[src/rtl/thee_mavg_filter_mc.sv]
// thee_mavg_filter_mc: multi-channel TAPS-deep moving-average filter with saturating valid/ready output
module thee_mavg_filter_mc #(
  parameter int DATA_W = 16,
  parameter int TAPS = 4,
  parameter int CHANNELS = 2,
  parameter int CH_W = (CHANNELS > 1) ? $clog2(CHANNELS) : 1,
  parameter int SAT_MAX = 2 ** (DATA_W - 1) - 1,
  parameter int SAT_MIN = -(2 ** (DATA_W - 1))
) (
  input  logic              clk,
  input  logic              rst,
  input  logic              flush,
  input  logic              bypass,
  input  logic              in_valid,
  output logic              in_ready,
  input  logic [CH_W-1:0]   in_chan,
  input  logic [DATA_W-1:0] in_data,
  output logic              out_valid,
  input  logic              out_ready,
  output logic [CH_W-1:0]   out_chan,
  output logic [DATA_W-1:0] out_data,
  output logic              out_sat
);
  localparam int LT = $clog2(TAPS);
  localparam int SW = DATA_W + LT;
  localparam logic signed [SW-1:0] HI = SW'(SAT_MAX);
  localparam logic signed [SW-1:0] LO = SW'(SAT_MIN);
  logic signed [DATA_W-1:0] hist [CHANNELS][TAPS];
  logic signed [SW-1:0] sum [CHANNELS];
  logic [LT-1:0] ptr [CHANNELS];
  logic hit;
  logic signed [DATA_W-1:0] old;
  logic signed [SW-1:0] nsum, avg, res;
  always_comb begin
    in_ready = !flush && (!out_valid || out_ready);
    hit = in_valid && in_ready && ({1'b0, in_chan} < (CH_W + 1)'(CHANNELS));
    old = hist[in_chan][ptr[in_chan]];
    nsum = sum[in_chan] + SW'($signed(in_data)) - SW'(old);
    avg = bypass ? SW'($signed(in_data)) : nsum >>> LT;
    res = (avg > HI) ? HI : (avg < LO) ? LO : avg;
  end
  always_ff @(posedge clk) begin
    if (rst || flush) begin
      for (int i = 0; i < CHANNELS; i++) begin
        sum[i] <= '0;
        ptr[i] <= '0;
        for (int j = 0; j < TAPS; j++) hist[i][j] <= '0;
      end
      out_valid <= 1'b0;
      if (rst) begin
        out_chan <= '0;
        out_data <= '0;
        out_sat <= 1'b0;
      end
    end else if (hit) begin
      hist[in_chan][ptr[in_chan]] <= in_data;
      ptr[in_chan] <= ptr[in_chan] + 1'b1;
      sum[in_chan] <= nsum;
      out_valid <= 1'b1;
      out_chan <= in_chan;
      out_data <= res[DATA_W-1:0];
      out_sat <= avg != res;
    end else if (out_ready) begin
      out_valid <= 1'b0;
    end
  end
endmodule

[config.mk]
export PLATFORM = ihp-sg13g2
export DESIGN_NAME = thee_mavg_filter_mc
export DESIGN_NICKNAME = d
export VERILOG_FILES = /design/src/rtl/thee_mavg_filter_mc.sv
export SDC_FILE = /design/constraint.sdc
export NUM_CORES = 1
export LEC_CHECK = 0
export ABC_AREA = 1
export BUFFER_PORTS_ARGS = -buffer_cell sg13g2_buf_2
export CAP_MARGIN = 20
export CORE_ASPECT_RATIO = 1.75
export CORE_MARGIN = 35
export CORE_UTILIZATION = 30
export CTS_CLUSTER_SIZE = 7
export DETAILED_ROUTE_END_ITERATION = 12
export PLACE_DENSITY = 0.55
export SLEW_MARGIN = 20
export SYNTH_ARGS = -nofsm -noshare
export SYNTH_HDL_FRONTEND = slang
export SYNTH_SLANG_ARGS = --single-unit
[constraint.sdc]
create_clock -name clk -period 6.5 [get_ports clk]
set_clock_uncertainty 0.15 [all_clocks]
set_input_delay 0.975 -clock clk [delete_from_list [all_inputs] [get_ports clk]]
set_output_delay 0.975 -clock clk [all_outputs]
set_load 0.05 [all_outputs]
# Word level (Yosys, flattened, before mapping)
# Memories as Yosys holds them, arrays and structs flattened.
# Index checks and enable logic that the tools add are counted.
# totals
reg_bits	19
ramBits	168
input_bits	23
output_inout_bits	20
elab_cells	63
memories	3
# memory_table
memory	depth	word_bits	rd	rd_clocked_by_memory_dff	wr	line_no	rtl
hist	2	64	1	0	2	28	logic signed [DATA_W-1:0] hist [CHANNELS][TAPS];
sum	2	18	1	0	2	29	logic signed [SW-1:0] sum [CHANNELS];
ptr	2	2	1	0	2	30	logic [LT-1:0] ptr [CHANNELS];
# classes
add_sub_neg	3
order_cmp	4
n_eq_ne	2
mux	33
bitwise	1
n_reduce_logical	13
# ops
operator	n
$mux 64	3
$mux 16	6
$mux 18	4
$reduce_or 64->1	1
$bmux 16 s2	1
$demux 16 s2	1
$add 18x16->18	1
$gt 18x16->1 const B	1
$lt 18x16->1 const B	1
$ne 18x18->1	1
$reduce_or 18->1	1
$sub 18x16->18	1
$mux 1	17
$reduce_bool 2->1	2
$ge 3x3->1 const B	1
$logic_and 1x1->1	3
$lt 3x1->1 const B	1
$not 2->3	1
$add 2x1->2 const B	1
$logic_not 1->1	2
$logic_or 1x1->1	2
$mux 2	1
$ne 2x2->1 const B	1
$reduce_and 2->1	1
$reduce_or 2->1	1

# Logic depth before layout (Yosys ltp)
# Gate-level depths: netlist of run 1.
# An unclocked memory read counts as a cell.
# logic_depth
depth_word	13
ltp_mapped	37
mapped_depth_nobuf	36

# Worst setup path before layout of run 1
# OpenSTA, ideal clock, no wires.
# synth_path
kind	in2reg
start	input in_chan
end	register out_data[14]
setup_time_ps	120
arrival_time_ps	3180
t_required_ps	6230
path_slack_ps	3050
stages	27
n_path_buf	4
path_cell_list	buf_16 buf_8 buf_4 buf_2 mux2_1 a22oi_1 nand3_1 nor2b_2 xnor2_1 xor2_1 nand2_2 nand3_1 nand3_1 nand2_2 nand2_2 nand2_2 nand2_2 nand2_2 nand3_1 nand2_2 nand3_1 nand2_2 a21oi_1 xor2_1 nand2_1 nand2_1 nand2_1
# synth_between
elab_chain_cells	12
elab_cells_between_ends	16
classes_between	2 x add/sub; 2 x order compare; 8 x mux; 1 x bitwise; 3 x memory
# synth_rtl
element	line_no	rtl
start: declaration	16	input logic [CH_W-1:0] in_chan,
branches (longest 5 deep; another with $mem_v2 2x18)	n/a	
$sub 18x16->18 *	38	nsum = sum[in_chan] + SW'($signed(in_data)) - SW'(old);
$mux 18 *	39	avg = bypass ? SW'($signed(in_data)) : nsum >>> LT;
$lt 18x16->1	40	res = (avg > HI) ? HI : (avg < LO) ? LO : avg;
$mux 18	40	
$mux 18 *	40	
$mux 16 *	55	end else if (hit) begin
$mux 16 *	43	if (rst || flush) begin
end signal: assignment	61	out_data <= res[DATA_W-1:0];
end: declaration	21	output logic [DATA_W-1:0] out_data,
# Mark *: on every way between the ends. The select of a mux whose other input is x is not followed.
# A chain may end at the register's enable or synchronous reset.

==> results of run 1 <==
==> report_power, final <==
part	switching [mW]	internal [mW]
Combinational	0.257	0.111
Sequential	0.0190	1.62
Clock	0.433	1.09
==> through the flow <==
step | utilization [%] | area, um^2 | setup WS, ns | std cells | hold slack [ns]
finish | 37.6 | 21500 | 2.51 | 1434 | 0.137
global route | 37.6 | 21500 | 2.25 | 1434 | 0.150
CTS | 37.6 | 21500 | 2.57 | 1434 | 0.139
detailed placement | 33.7 | 19300 | 2.24 | 1379 | 0.131
global placement | 33.7 | 19300 | 2.27 | 1379 | 0.128
floorplan | - | 18900 | 3.05 | 1317 | 0.116
==> placed cells by master (no fill, tap or decap), drive strengths merged <==
cell type,instances
a21o,3
a21oi,45
a22oi,42
and2,2
buf,164
dfrbpq,186
inv,108
mux2,44
nand2,290
nand2b,15
nand3,34
nor2,32
nor2b,17
o21ai,232
or2,2
tiehi,186
tielo,1
xnor2,13
xor2,18
==> cell type report <==
| type | instances | area share [%] |
|---|---|---|
| tie cells | 187 | 6.30 |
| clock buffers | 49 | 10.3 |
| multi-input cells | 789 | 34.1 |
| inverters | 102 | 2.66 |
| flip-flops and latches | 186 | 42.3 |
| clock inverters | 6 | 0.152 |
| repair buffers | 115 | 4.22 |
==> final timing paths <==
check	start	to	slack, ns	cells past startpoint
worst max-delay path	in_chan	sum[0][17]$_SDFFCE_PN0P_	2.51	29
worst min register to register	hist[0][25]$_SDFFCE_PN0P_	hist[0][25]$_SDFFCE_PN0P_	0.14	2
worst min-delay path	hist[0][25]$_SDFFCE_PN0P_	hist[0][25]$_SDFFCE_PN0P_	0.14	2
worst max register to register	ptr[1][1]$_SDFFCE_PN0P_	sum[0][17]$_SDFFCE_PN0P_	3.16	28
==> flip-flops by register name, indices dropped and copies added (netlist names) <==
| name | flops |
|---|---|
| out_data | 16 |
| hist | 128 |
| sum | 36 |
| out_chan | 1 |
| out_valid | 1 |
| ptr | 4 |
==> cell families after synthesis <==
| logic type | after synthesis | share of synthesized area [%] |
|---|---|---|
| muxes | 44 | 4.55 |
| other | 2 | 0.0827 |
| buffers and inverters | 155 | 6.24 |
| AOI/OAI and AO/OA | 322 | 17.2 |
| xor gates and xnor gates | 31 | 2.56 |
| and+or+nand+nor | 392 | 17.4 |
| DFF | 186 | 51.9 |
==> per-layer routing <==
| layer | vias to the layer above | wire [um] |
|---|---|---|
| Metal1 | 4320 | - |
| Metal2 | 3771 | 21900 |
| Metal3 | 126 | 16900 |
| Metal4 | 0 | 1060 |
| Metal5 | - | 0 |
==> tightest hold or removal path, cell delays in order, from the launching register on <==
cell and delay, ns:
dfrbpq_1 0.17, nand2_1 0.04, o21ai_1 0.04
==> metrics, run 1 <==
crit-path most repeated cell nand2_2; global route hottest layer Metal2; setup TNS 0 ns; Slew headroom between 70 and 80%; dominant cells by area after synthesis dfrbpq_1, o21ai_1, nand2_1; DRC viols 0; outcome finished, violations left; initial antenna violation count 0; Seq/Total Area, Yosys about half; largest net degree at the start of global routing 17; root buf cell buf_16; Synth area leader dfrbpq_1; Fin. Hold Viols 0; top-area cell type share of the netlist area between 50% and 60%; die area approximately 0.1 mm^2; number of vias per cell roughly 5.7; Main synth FF type dfrbpq_1; Critical-path top delay cell buf_1; Overflow after GRT 0; Leak 2320 nW; VDD IR max roughly 0.0033 V; Metal2 usage a little over an eighth; global-route total usage across every layer between 5 and 6%; area delta synth->final 22.7%; Core Rows slightly above 80; register area ~0.0091 mm^2; failing checks fanout limit; 1st-iter DRT viols around 380; drt total wl 39800 um; Synth Warn # 1; Metal3 Use GR a little over 8%; element type at the critical path end flip-flop; clock buffer count from CTS 49; most common cell in the netlist nand2_1; Multi-input gate area roughly 0.0073 mm^2; WL/cell ~28 um; CP arrival about 4 ns; Metal4 Usage GRT less than 1%; TritonCTS clock tree done; Req. time, crit path about 6.5 ns; clock latency on the worst-skew pair around 0.29 ns; Hold Crit Class flip-flop to flip-flop; CP delay by family, top simple AND/OR/NAND/NOR gates; maximum capacitance violations 0; layout cell share with drive strength beyond 1 about 8.4%; Initial Utilization around 31%; via count about 8000; setup violators final 0; Tapcells 0; fillcell total 3712; Worst path max stage delay between 0.2 and 0.3 ns; CTS clk-pin slew, worst paths around 0.02 ns; Yosys reg bits roughly 190; detailed placement HPWL around 31000 um; Max Root-Sink Buffers 3; Least-Margin Pin Slew 0.549 ns; max-fanout violation count 1; Period Utilization, post-route between 60% and 70%; Synth top cells by count nand2_1, o21ai_1, dfrbpq_1; first-pass GRT wire length between 50000 and 60000 um; Final GP Congestion 0.483; die width ~250 um; Unique masters post-synth 29; I/O pin cnt between 40 and 50; RSZ-0062 raised after global routing false; post-route minimum period roughly 4.0 ns; Total Power ~3.5 mW; synthesized area between 0.015 and 0.02 mm^2; WS Path Type input port to flip-flop; core box area ~0.057 mm^2; post-CTS sizing 0; CP bufs+invs 5; final net count around 1500; CTS Sinks 186; vias in the first global route a little over 8000; Die Ht slightly below 400 um; Syn Area/Cell between 15 and 20 um^2; hold bufs inserted after CTS 0; peak fanout along the critical path 8; Post-DRT Antenna Nets 0; PD cells 164 mW/mm^2; H-tree depth 5; Post-CTS Setup Inserts 0; antenna fix cells 0; fmax between 200 and 300 MHz; Final Slew Violations 0; Mapped Cells 1132; Worst setup SP type input port; drt pass-1 iters 4; PortBufs a little over 40
Note: power is estimated with default switching activity, not from simulation.
==> run 2: changes to the inputs <==
Clock period 6.5 ns to 3.8 ns, I/O delays scaled along.
==> metrics, run 2 (synthesis results as in run 1) <==
outcome finished, violations left; failing checks fanout limit; initial antenna violation count 0 (unchanged); PortBufs 41 (unchanged); Critical-path top delay cell buf_1; max FFs per register 128 (unchanged); vias in the first global route 8401 (+1.4%); PD cells 281 mW/mm^2 (+71%); Largest Register hist; hold depth 2 (unchanged); I/O pin cnt 43 (unchanged); Initial Utilization 30.7% (unchanged); Final GP Congestion 0.485 (+0.46%); most frequent cells in the layout nand2_1, o21ai_1, dfrbpq_1, tiehi, inv_1; Worst path max stage delay 0.17 ns (-0.08 ns); most common cell after layout, fill and taps aside nand2_1; die width 253 um (unchanged); post-route minimum period 3.27 ns; drt total wl 40100 um (+0.74%); via count 8293 (+0.92%); fin area 0.0216 mm^2 (+0.44%); DRC viols 0 (unchanged); WL/cell 27.8 um (about the same); die area 0.0986 mm^2 (unchanged); 1st-iter DRT viols 386 (+0.52%); max-fanout violation count 1 (unchanged); element type at the critical path end flip-flop; CTS Sinks 186 (unchanged); detailed placement HPWL 31800 um (+1.7%); Die Ht 390 um (unchanged); setup violators final 0 (unchanged); antenna fix cells 0 (unchanged); Post-DRT Antenna Nets 0 (unchanged); setup TNS 0 ns (unchanged); Req. time, crit path 3.82 ns (-2.69 ns); Leak 2330 nW (+0.29%); clock buffer count from CTS 49 (unchanged); TritonCTS clock tree done; root buf cell buf_16; global-route total usage across every layer 5.39% (+0.072 points); DP Area 0.0194 mm^2 (+0.49%); H-tree depth 5 (unchanged); RSZ-0062 raised after global routing false; CTS clk-pin slew, worst paths 0.02 ns (about the same); Final Slew Violations 0 (unchanged); Least-Margin Pin Slew 0.532 ns (-0.0167 ns); fmax ~310 MHz; R2R cell count 33 (+18%); post-CTS sizing 0 (unchanged); Overflow after GRT 0 (unchanged); Max Root-Sink Buffers 3 (unchanged); Crit Reg-Reg Startpoint ptr[0][0]$_SDFFCE_PN0P_; Worst setup SP type input port; WS Path Type input port to flip-flop; Hold Crit Class flip-flop to flip-flop; VDD IR max 0.0222 V (+580%); Tapcells 0 (unchanged); endpoint of the worst-slack reg-to-reg timing path out_data[14]$_SDFFCE_PP0P_; area delta synth->final 23.2%; Fin Hold WS 0.136 ns (-0.000636 ns); Slew headroom 78.8% (+0.67 points); core box area 0.0572 mm^2 (unchanged); hold bufs inserted after CTS 0 (unchanged); CP arrival 3.29 ns (-0.71 ns); layout cell share with drive strength beyond 1 8.59% (+0.22 points); flop2flop setup slack 0.75 ns (-2.41 ns); peak fanout along the critical path 8 (unchanged); hold endpoint hist[1][7]$_DFFE_PP_; biggest regs hist x128, sum x36, out_data x16; Post-CTS Setup Inserts 0 (unchanged); first-pass GRT wire length 60600 um (+1.9%); Core Rows 83 (unchanged); crit-path most repeated cell nand2_2; Fin. Hold Viols 0 (unchanged); final net count 1463 (+0.69%); Period Utilization, post-route 85.9%; clock latency on the worst-skew pair 0.30 ns (about the same); largest net degree at the start of global routing 17 (unchanged); maximum capacitance violations 0 (unchanged); number of vias per cell 5.74 (+0.23%); drt pass-1 iters 5 (+1); HP Start hist[1][7]$_DFFE_PP_
## run 2: changes by cell type in the layout (fill, tap and decap cells not counted), sizes merged
cell,delta
buf,+10
## run 2: power by group
part	internal [mW]	total (mW)	switching, mW
Clock	1.87	2.62	0.741
Combinational	0.204	0.654	0.450
Sequential	2.78	2.81	0.0353
Total	4.85	6.08	1.23
## run 2: worst max-delay path by stage
stage,to,startpoint,slack [ns]
3_5_place_dp,out_data[14]$_SDFFCE_PP0P_,in_chan,0.26
5_1_grt,out_data[14]$_SDFFCE_PP0P_,in_chan,0.21
4_1_cts,out_data[14]$_SDFFCE_PP0P_,in_chan,0.58
3_3_place_gp,out_data[14]$_SDFFCE_PP0P_,in_chan,0.28
6_report,out_data[14]$_SDFFCE_PP0P_,in_chan,0.53
2_1_floorplan,out_data[14]$_SDFFCE_PP0P_,in_chan,0.76
## run 2: final cells by class
| cell class | count | area, um^2 |
|---|---|---|
| clock buffer | 49 | 2220 |
| clock inverter | 6 | 32.7 |
| fill | 3681 | 35600 |
| inverter | 102 | 573 |
| multi-input combinational | 789 | 7340 |
| sequential | 186 | 9110 |
| tie | 187 | 1360 |
| timing repair buffer | 125 | 1000 |
## run 2: critical path, delay by kind of cell
| kind | cells | cell delay (ns) |
|---|---|---|
| buf+inv | 3 | 0.34 |
| xor+xnor | 1 | 0.13 |
| compound gates | 2 | 0.15 |
| simple gates | 29 | 2.06 |
## run 2: layer usage
layer   global-route usage [%]  wire length (um)
Metal5                       0                38
Metal4                 0.00857               921
Metal2                    14.0             22300
Metal3                    8.17             16800
## run 2: through the flow
stage | setup slack, ns | utilization (%) | cells | total power [mW]
2_1_floorplan | 0.755 | - | 1317 | 3.29
3_3_place_gp | 0.280 | 33.9 | 1389 | 3.48
3_5_place_dp | 0.260 | 33.9 | 1389 | 3.48
4_1_cts | 0.581 | 37.8 | 1444 | 6.11
5_1_grt | 0.209 | 37.8 | 1444 | 6.28
6_report | 0.535 | 37.8 | 1444 | 6.08
==> run 3: changes to the inputs <==
Settings changed: BUFFER_PORTS_ARGS -buffer_cell sg13g2_buf_2 to -buffer_cell sg13g2_buf_4.
==> metrics, run 3 (synthesis results as in run 1) <==
Post-CTS Setup Inserts 0 (unchanged); Leak 2320 nW (-0.51%); peak fanout along the critical path 8 (unchanged); max-fanout violation count 1 (unchanged); PortBufs 41 (unchanged); maximum capacitance violations 0 (unchanged); failing checks fanout limit; Worst path max stage delay 0.24 ns (+0.07 ns); final net count 1467 (+0.27%); Largest Register hist; 1st-iter DRT viols 417 (+8.0%); Core Rows 83 (unchanged); area delta synth->final 24.9%; Initial Utilization 30.7% (unchanged); clock latency on the worst-skew pair 0.30 ns (about the same); PD cells 278 mW/mm^2 (-1.1%); post-CTS sizing 0 (unchanged); largest net degree at the start of global routing 17 (unchanged); clock buffer count from CTS 49 (unchanged); drt pass-1 iters 4 (-1); fmax 296 MHz (-3.2%); WL/cell 28.0 um (+0.61%); detailed placement HPWL 32000 um (+0.48%); Req. time, crit path 3.80 ns (-0.02 ns); drt total wl 40500 um (+0.89%); initial antenna violation count 0 (unchanged); biggest regs hist x128, sum x36, out_data x16; Tapcells 0 (unchanged); VDD IR max 0.00855 V (-61%); post-route minimum period 3.37 ns (+0.108 ns); Least-Margin Pin Slew 0.560 ns (+0.0278 ns); fillcell total 3661 (-0.54%); crit-path most repeated cell nand2_2; Critical-path top delay cell buf_1; H-tree depth 5 (unchanged); setup TNS 0 ns (unchanged); most frequent cells in the layout nand2_1, o21ai_1, dfrbpq_1, tiehi, inv_1; CP arrival 3.38 ns (+0.09 ns); core box area 0.0572 mm^2 (unchanged); RSZ-0062 raised after global routing false; vias in the first global route 8368 (-0.39%); most common cell after layout, fill and taps aside nand2_1; DRC viols 0 (unchanged); R2R cell count 27 (-18%); Post-DRT Antenna Nets 0 (unchanged); Slew headroom 77.7% (-1.1 points); final setup margin 0.427 ns (-0.108 ns); die area 0.0986 mm^2 (unchanged); Worst setup SP type input port; element type at the critical path end flip-flop; root buf cell buf_16; global-route total usage across every layer 5.42% (+0.034 points); layout cell share with drive strength beyond 1 9.12% (+0.53 points); via count 8350 (+0.69%); hold depth 2 (unchanged); setup violators final 0 (unchanged); endpoint of the worst-slack reg-to-reg timing path sum[1][17]$_SDFFCE_PN0P_; hold endpoint hist[1][49]$_SDFFCE_PN0P_; max FFs per register 128 (unchanged); Fin. Hold Viols 0 (unchanged); Hold Crit Class flip-flop to flip-flop; I/O pin cnt 43 (unchanged); HP Start hist[1][49]$_SDFFCE_PN0P_; first-pass GRT wire length 60600 um (about the same); TritonCTS clock tree done; die width 253 um (unchanged); CTS Sinks 186 (unchanged); Period Utilization, post-route 88.8% (+2.8 points); WS Path Type input port to flip-flop; flop2flop setup slack 0.77 ns (+0.02 ns); antenna fix cells 0 (unchanged); Max Root-Sink Buffers 3 (unchanged); Final Slew Violations 0 (unchanged); Crit Reg-Reg Startpoint ptr[0][0]$_SDFFCE_PN0P_; CTS clk-pin slew, worst paths 0.02 ns (about the same); Die Ht 390 um (unchanged); hold bufs inserted after CTS 0 (unchanged); post-place setup slack 0.188 ns (-0.0718 ns); Overflow after GRT 0 (unchanged); Final GP Congestion 0.484 (-0.16%); number of vias per cell 5.77 (+0.41%); outcome finished, violations left
[run 3: changes by cell type in the layout (fill, tap and decap cells not counted)]
| cell | delta |
|---|---|
| buf_1 | -4 |
| buf_8 | +1 |
| buf_2 | -36 |
| buf_4 | +43 |
[run 3: worst max path at each step]
stage	startpoint	slack, ns	to	depth (start not counted)
after floorplan	in_chan	0.76	out_data[14]$_SDFFCE_PP0P_	27
after global placement	in_chan	0.24	out_data[14]$_SDFFCE_PP0P_	27
after detailed placement	in_chan	0.19	sum[1][17]$_SDFFCE_PN0P_	27
after CTS	in_chan	0.52	sum[1][17]$_SDFFCE_PN0P_	27
after global routing	in_chan	0.19	sum[1][17]$_SDFFCE_PN0P_	27
final	in_chan	0.43	sum[1][17]$_SDFFCE_PN0P_	27
[run 3: metal layers]
layer   vias to the layer above  track usage [%]  routed length, um
Metal5                        -                0                  2
Metal4                        2           0.0943               1190
Metal3                      173             8.10              16600
Metal2                     3820             14.1              22700
Metal1                     4355                -                  -
[run 3: cell type report]
cell class | count | area (um^2) | share of cell area (%)
clock inverters | 6 | 32.7 | 0.149
flip-flops and latches | 186 | 9110 | 41.6
inverters | 102 | 573 | 2.61
multi-input cells | 789 | 7340 | 33.5
repair buffers | 129 | 1300 | 5.91
tie cells | 187 | 1360 | 6.19
clock buffers | 49 | 2220 | 10.1
[run 3: power breakdown]
group          internal [mW]  switching (mW)
Combinational          0.215           0.453
Clock                   1.87           0.741
Sequential              2.78          0.0361
Total                   4.86            1.23
[run 3: critical path: cells and delay by family]
family | cells | cell delay (ns)
buf+inv | 4 | 0.69
xor+xnor | 3 | 0.40
simple gates | 17 | 1.25
compound gates | 2 | 0.23
mux | 1 | 0.21
[run 3: stage by stage]
| stage | instance area [um^2] | util [%] | hold WS [ns] | std cells | total power, mW |
|---|---|---|---|---|---|
| after floorplan | 18900 | - | 0.116 | 1317 | 3.29 |
| after global placement | 19700 | 34.4 | 0.125 | 1393 | 3.49 |
| after detailed placement | 19700 | 34.4 | 0.132 | 1393 | 3.50 |
| after CTS | 21900 | 38.3 | 0.139 | 1448 | 6.12 |
| after global routing | 21900 | 38.3 | 0.146 | 1448 | 6.28 |
| final | 21900 | 38.3 | 0.136 | 1448 | 6.10 |
